`config.mk`:
```
export PLATFORM = asap7
export DESIGN_NAME = bus_xfer_decoder
export DESIGN_NICKNAME = d
export VERILOG_FILES = /design/src/rtl/bus_xfer_pkg.sv /design/src/rtl/onehot_decode5.sv /design/src/rtl/bus_xfer_decoder.sv
export SDC_FILE = /design/constraint.sdc
export NUM_CORES = 1
export LEC_CHECK = 0
export BUFFER_PORTS_ARGS = -buffer_cell BUFx3_ASAP7_75t_R
export CAP_MARGIN = 10
export CORE_MARGIN = 1
export CORE_UTILIZATION = 48
export CORNER = WC
export CTS_CLUSTER_DIAMETER = 20
export CTS_CLUSTER_SIZE = 20
export DETAILED_ROUTE_END_ITERATION = 10
export GPL_ROUTABILITY_DRIVEN = 0
export GPL_TIMING_DRIVEN = 0
export PLACE_DENSITY = 0.75
export SLEW_MARGIN = 20
export SYNTH_ARGS = -nofsm -noshare
export SYNTH_HDL_FRONTEND = slang
export SYNTH_SLANG_ARGS = --single-unit
export TNS_END_PERCENT = 5
```
`constraint.sdc`:
```
# times in ps, capacitances in fF
create_clock -name clock -period 340 [get_ports clock]
set_input_delay 34 -clock clock [delete_from_list [all_inputs] [get_ports clock]]
set_output_delay 34 -clock clock [all_outputs]
set_load 5 [all_outputs]
```
`src/rtl/bus_xfer_pkg.sv`:
```
// Shared definitions for the internal-bus transfer sequencer: bus code map,
// counter sizing and the sequencer state type.
package bus_xfer_pkg;

  localparam int CODE_W      = 5;
  localparam int NUM_BUS_SRC = 24;
  localparam int CNT_W       = 3;  // holds SETTLE_CYCLES-1 for SETTLE_CYCLES up to 8

  localparam logic [CODE_W-1:0] CODE_R0     = 5'd0;
  localparam logic [CODE_W-1:0] CODE_R1     = 5'd1;
  localparam logic [CODE_W-1:0] CODE_R2     = 5'd2;
  localparam logic [CODE_W-1:0] CODE_R3     = 5'd3;
  localparam logic [CODE_W-1:0] CODE_R4     = 5'd4;
  localparam logic [CODE_W-1:0] CODE_R5     = 5'd5;
  localparam logic [CODE_W-1:0] CODE_R6     = 5'd6;
  localparam logic [CODE_W-1:0] CODE_R7     = 5'd7;
  localparam logic [CODE_W-1:0] CODE_R8     = 5'd8;
  localparam logic [CODE_W-1:0] CODE_R9     = 5'd9;
  localparam logic [CODE_W-1:0] CODE_R10    = 5'd10;
  localparam logic [CODE_W-1:0] CODE_R11    = 5'd11;
  localparam logic [CODE_W-1:0] CODE_R12    = 5'd12;
  localparam logic [CODE_W-1:0] CODE_R13    = 5'd13;
  localparam logic [CODE_W-1:0] CODE_R14    = 5'd14;
  localparam logic [CODE_W-1:0] CODE_R15    = 5'd15;
  localparam logic [CODE_W-1:0] CODE_HI     = 5'd16;
  localparam logic [CODE_W-1:0] CODE_LO     = 5'd17;
  localparam logic [CODE_W-1:0] CODE_ZHI    = 5'd18;
  localparam logic [CODE_W-1:0] CODE_ZLO    = 5'd19;
  localparam logic [CODE_W-1:0] CODE_PC     = 5'd20;
  localparam logic [CODE_W-1:0] CODE_MDR    = 5'd21;
  localparam logic [CODE_W-1:0] CODE_INPORT = 5'd22;
  localparam logic [CODE_W-1:0] CODE_C      = 5'd23;

  typedef enum logic [1:0] {
    ST_IDLE,
    ST_DRIVE,
    ST_LATCH,
    ST_DONE
  } xfer_state_e;

endpackage

```
`src/rtl/onehot_decode5.sv`:
```
// 5-bit bus code to 24-bit one-hot enable decoder; codes 24-31 give all-zero
// enables and a low valid flag.
module onehot_decode5
  import bus_xfer_pkg::*;
(
  input  logic [CODE_W-1:0]      code,
  output logic [NUM_BUS_SRC-1:0] onehot,
  output logic                   valid
);

  // NOTE: every output of a combinational block gets a default before any
  // conditional assignment, otherwise synthesis infers a latch.
  always_comb begin
    onehot = '0;
    valid  = (code < CODE_W'(NUM_BUS_SRC));
    if (valid) onehot[code] = 1'b1;
  end

endmodule

```
`src/rtl/bus_xfer_decoder.sv`:
```
// Register-to-register move sequencer: drives the source onto the bus for
// SETTLE_CYCLES+1 cycles, pulses the destination load, then reports done.
// Optional invalid-code abort is enabled by defining BUS_XFER_ERR_EN.
module bus_xfer_decoder
  import bus_xfer_pkg::*;
#(
  parameter int SETTLE_CYCLES = 1
) (
  input  logic                   clock,
  input  logic                   clear,
  input  logic                   start,
  input  logic [CODE_W-1:0]      src_code,
  input  logic [CODE_W-1:0]      dst_code,
  output logic [NUM_BUS_SRC-1:0] src_out,
  output logic [NUM_BUS_SRC-1:0] dst_in,
  output logic                   busy,
  output logic                   done,
  output logic                   err
);

  localparam logic [CNT_W-1:0] SETTLE_LOAD = CNT_W'(SETTLE_CYCLES - 1);

  xfer_state_e            state_q, state_d;
  logic [CNT_W-1:0]       cnt_q, cnt_d;
  logic [CODE_W-1:0]      src_code_q, src_code_d;
  logic [CODE_W-1:0]      dst_code_q, dst_code_d;
  logic [NUM_BUS_SRC-1:0] src_out_q, src_out_d;
  logic [NUM_BUS_SRC-1:0] dst_in_q, dst_in_d;
  logic                   busy_q, busy_d;
  logic                   done_q, done_d;
  logic [NUM_BUS_SRC-1:0] src_dec, dst_dec;
  logic                   src_valid, dst_valid;
  logic                   accept;

  assign accept = (state_q == ST_IDLE) && start;

  // Decoding the next-value of the code registers lets the source enable be
  // registered at the sampling edge itself.
  assign src_code_d = accept ? src_code : src_code_q;
  assign dst_code_d = accept ? dst_code : dst_code_q;

  onehot_decode5 u_src_dec (
    .code   (src_code_d),
    .onehot (src_dec),
    .valid  (src_valid)
  );

  onehot_decode5 u_dst_dec (
    .code   (dst_code_d),
    .onehot (dst_dec),
    .valid  (dst_valid)
  );

`ifdef BUS_XFER_ERR_EN
  logic err_q, err_d;
`else
  logic unused_valid;
  assign unused_valid = src_valid ^ dst_valid;
`endif

  always_comb begin
    state_d   = state_q;
    cnt_d     = cnt_q;
    src_out_d = src_out_q;
    dst_in_d  = '0;
    done_d    = 1'b0;
`ifdef BUS_XFER_ERR_EN
    err_d     = 1'b0;
`endif
    unique case (state_q)
      ST_IDLE: begin
        src_out_d = '0;
        if (start) begin
`ifdef BUS_XFER_ERR_EN
          if (!(src_valid && dst_valid)) begin
            state_d = ST_DONE;
            done_d  = 1'b1;
            err_d   = 1'b1;
          end else
`endif
          begin
            state_d   = ST_DRIVE;
            cnt_d     = SETTLE_LOAD;
            src_out_d = src_dec;
          end
        end
      end
      ST_DRIVE: begin
        if (cnt_q == '0) begin
          state_d  = ST_LATCH;
          dst_in_d = dst_dec;
        end else begin
          cnt_d = cnt_q - 1'b1;
        end
      end
      ST_LATCH: begin
        state_d   = ST_DONE;
        src_out_d = '0;
        done_d    = 1'b1;
      end
      ST_DONE: begin
        state_d   = ST_IDLE;
        src_out_d = '0;
      end
      default: begin
        state_d   = ST_IDLE;
        src_out_d = '0;
      end
    endcase
    busy_d = (state_d != ST_IDLE);
  end

  // NOTE: state registers use non-blocking assignments so every flop samples
  // the pre-edge values regardless of statement order.
  always_ff @(posedge clock or negedge clear) begin
    if (!clear) begin
      state_q    <= ST_IDLE;
      cnt_q      <= '0;
      src_code_q <= '0;
      dst_code_q <= '0;
      src_out_q  <= '0;
      dst_in_q   <= '0;
      busy_q     <= 1'b0;
      done_q     <= 1'b0;
`ifdef BUS_XFER_ERR_EN
      err_q      <= 1'b0;
`endif
    end else begin
      state_q    <= state_d;
      cnt_q      <= cnt_d;
      src_code_q <= src_code_d;
      dst_code_q <= dst_code_d;
      src_out_q  <= src_out_d;
      dst_in_q   <= dst_in_d;
      busy_q     <= busy_d;
      done_q     <= done_d;
`ifdef BUS_XFER_ERR_EN
      err_q      <= err_d;
`endif
    end
  end

  assign src_out = src_out_q;
  assign dst_in  = dst_in_q;
  assign busy    = busy_q;
  assign done    = done_q;
`ifdef BUS_XFER_ERR_EN
  assign err     = err_q;
`else
  assign err     = 1'b0;
`endif

endmodule
```
==> results.txt <==
The final core utilization came out at 66.66%. The die is between 10 and 15 um wide. The path type of the worst setup path is reg2reg.

The count of unresolved DRC violations after routing came out at 0. In the layout the commonest cells are BUFx3_ASAP7_75t_R, INVx1_ASAP7_75t_R, DFFASRHQNx1_ASAP7_75t_R, TIEHIx1_ASAP7_75t_R, BUFx2_ASAP7_75t_R. The proportion of power drawn by combinational gates came out at 50.0%.

For this run, the total global-route usage over all layers was measured as 7.705%. The fraction of the yosys area taken by sequential cells came out at 56.19%. The sum of routed wire length over all layers came out at 783 um.

The worst hold margin is 6.178 ps. The internal power of the cells totals between 0.3 and 0.4 mW. The number of register bits inferred by synthesis came out at 62.

The worst clock skew is between 7 and 8 ps. The worst setup path is captured at a register. Per report_power, the sequential group accounts for 29.2% of the total. The final period demand of the worst path is 384.2 ps. The core region is 85.26 um^2. The TritonCTS clock tree is built. The deepest level of the CTS H-tree is 3. The ratio of routed vias to standard cells is 5.632. Of all flip-flops after synthesis, the portion carrying an async set or reset was 100.0%. The number of failing setup endpoints in the final timing report came out at 48. The cell with the most instances on the worst path is BUFx6f_ASAP7_75t_R. After layout, the design draws a total of 0.5282 mW. The number of buffers and inverters on the critical path came out at 3. The area fraction of the dominant cell type after synthesis is 56.19%. Walking the worst path, the cells encountered are BUFx6f, AND3x1, BUFx6f, BUFx12f, NAND2x2, AOI221x1, AND4x2. At the later pin of the worst-skew pair, clock insertion delay measures 93 ps.

The cell count after synthesis is 275. The final count of hold timing violations came out at 0. The wire length on M3 came out at about 410 um. Setup repair after global routing could not meet its margin everywhere.

Among all flip-flop cells after synthesis, the most frequent one is DFFASRHQNx1_ASAP7_75t_R. The analysis attributes to cell leakage a power of 660.1 nW. The count of distinct cell types in the synthesized netlist is 32.

By area the synthesized netlist is led by DFFASRHQNx1_ASAP7_75t_R, OAI22x1_ASAP7_75t_R, INVx1_ASAP7_75t_R. The wire length of the first global-routing pass is roughly 1300 um. The sum of routed wire segments on M2 is 255 um. The power dissipated by switching net loads came out at 0.2229 mW. For this run, the number of Yosys warnings is 1. The worst-case setup slack after placement came out at -51.86 ps. Tracing the worst setup path back leads to its startpoint at state_q[0].

The clock net sink count is 62. After the flow finishes, the layout carries non-filler instances totaling 511. The synthesized area is roughly 42 um^2. In this run the tightest slew margin relative to its limit is 66.69%. The final total negative setup slack came out at -1198 ps.

Max-cap violations in this run came to 0. The minimum setup slack in the final design came out at -44.19 ps. The largest net degree at the start of global routing came out at 27. Cells with a size suffix above 1 make up a little over a third of the layout. STA classifies the critical path startpoint as a register. The startpoint identified for the worst hold timing path is src_code[3]. The final critical-path share of the clock period came out at 113.0%. The clock-pin slew on the worst setup and hold paths is ~47 ps.

between 60 and 70 I/O pins were placed. The detailed-routed wire length on M4 came out at 88 um. The total via count after detailed routing is 2878. Detailed placement ended at an HPWL of 571.4 um.

The worst-path maximum fanout is 7. STA puts the critical path data required time at just over 400 ps. The startpoint identified for the worst register-to-register timing path is state_q[0]. Once the floorplan was initialized, standard cells occupied between 40% and 50% of the core. Net switching is 42.20% of the power. The library cell used most frequently in the layout, excluding fill and tap cells, is BUFx3_ASAP7_75t_R. The worst voltage drop across the vdd grid came out at around 2600 uV. The area of all placed cells without fillers came out at 56.83 um^2.

In this run, the number of DRC markers left after iteration 0 of detailed routing was 81. The data arrival at the endpoint of the critical path is 448 ps. The post-detailed-route count of antenna-violating nets is 0.

The share of total power in the clock network came out at a little over a fifth. The area added between synthesis and finish is 35.87%. The flow ran to the end, but the final reports show violations. The average detailed-routed wire length per instance is ~1.5 um. The number of global-route vias before repair came out at between 2000 and 3000.

The number of max-slew violations in the final report is 0. The number of buffers created by CTS came out at 9. In this run the worst hold path is classified as in2reg.

The critical-path cell with the highest stage delay is DFFASRHQNx1_ASAP7_75t_R. The number of input and output port buffers inserted is 61. A synthesized cell averages 0.1521 um^2.

The floorplan row count is 34. The height of the die came out at 11.34 um. The antenna diode count is 0. DFFASRHQNx1_ASAP7_75t_R takes more of the synthesized area than any other cell. The maximum clock frequency came out at 2603 MHz. The pin slew with the least headroom to its limit is 106.6 ps.

The area of the die is 128.5 um^2. The iteration count of the initial detailed-routing pass is 4. The delay of the slowest cell on the worst path is 94 ps. The number of buffers on the longest clock path came out at 2. The number of placed cells counting well taps is 467.

The final net count is 452. The checks that failed: setup timing. Global routing finished with a remaining overflow of 0. Broken down by cell family, the worst path's largest delay share belongs to simple AND/OR/NAND/NOR gates.

Power spread over the standard cell area amounts to 9293 nW/um^2. The area of placed instances is approximately 52 um^2. The root buffer selected by CTS is BUFx2_ASAP7_75t_R.
timing repair:
action / CTS / global route
setup endpoints to repair: 48 / 50
resized for setup: 14 / 5
hold buffers: 17 / 2
pin swaps: 20 / 9
setup buffers: 12 / 1
endpoints found under the hold margin: 46 / 2
Yosys cell counts (2+ instances only):
master / count
AND2x2_ASAP7_75t_R: 15
AND3x1_ASAP7_75t_R: 23
AND3x2_ASAP7_75t_R: 2
AND4x1_ASAP7_75t_R: 6
AND5x1_ASAP7_75t_R: 2
AO21x1_ASAP7_75t_R: 12
AO32x1_ASAP7_75t_R: 5
AOI21x1_ASAP7_75t_R: 3
BUFx2_ASAP7_75t_R: 10
BUFx3_ASAP7_75t_R: 2
BUFx6f_ASAP7_75t_R: 3
DFFASRHQNx1_ASAP7_75t_R: 62
INVx1_ASAP7_75t_R: 63
NAND2x1_ASAP7_75t_R: 8
NAND2x2_ASAP7_75t_R: 2
NOR2x1_ASAP7_75t_R: 7
NOR2x2_ASAP7_75t_R: 2
OA21x2_ASAP7_75t_R: 7
OAI22x1_ASAP7_75t_R: 19
OR3x1_ASAP7_75t_R: 7
OR4x1_ASAP7_75t_R: 4
state kept, by name, indices dropped and copies added (netlist names):
register	count
dst_in	24
cnt_q	3
done	1
src_out	24
busy	1
dst_code_q	5
state_q	2
src_code_q	2
cell families (layout without fill, tap and decap cells):
family	count (synthesis)	in the layout	synth area share (%)
buffers and inverters	81	188	10.87
AND/OR/NAND/NOR	81	81	18.61
flip-flops	62	62	56.19
other	2	63	0.2091
AO/OA/AOI/OAI	49	49	14.12
power groups by stage:
stage                     clock, mW  sequential (mW)  combinational (mW)
after global routing          0.117            0.156               0.275
after floorplan                   0            0.156               0.189
after CTS                     0.111            0.154               0.256
after global placement            0            0.157               0.226
after detailed placement          0            0.157               0.229
final                         0.110            0.154               0.264
worst register-to-register path: cells and delay by family, from the launching register on:
family	cells	stage delay, ps
AO/OA/AOI/OAI	1	46
buffers and inverters	3	98
flip-flops	1	94
AND/OR/NAND/NOR	3	118
final timing paths:
kind                               end  slack (ps)  cells past startpoint
hold / removal              src_out[9]           6                      4
hold reg to reg            src_out[10]          83                      1
min in group asynchronous   src_out[5]          14                      5
setup reg to reg            dst_in[16]         -44                      7
setup / recovery            dst_in[16]         -44                      7
max in group asynchronous   dst_in[18]         247                      6
metal layers:
layer  vias to the layer above  part of all wire, %  GRT usage, %
M1                        1151                    -             -
M2                        1545                   33         15.07
M3                         149                   52         16.24
M4                          33                   11         3.277
M5                           0                  4.1         3.231
M6                           0                    0             0
M7                           -                    0             0
layout make-up:
cell class	count	area, um^2
inverter	64	2.872
tap	68	1.983
multi-input combinational	130	14.11
clock inverter	2	0.1604
timing repair buffer	95	8.427
buffer	14	1.706
sequential	62	23.50
fill	478	28.43
tie	63	2.756
clock buffer	13	1.312
Power figures use the tool's default switching activity.
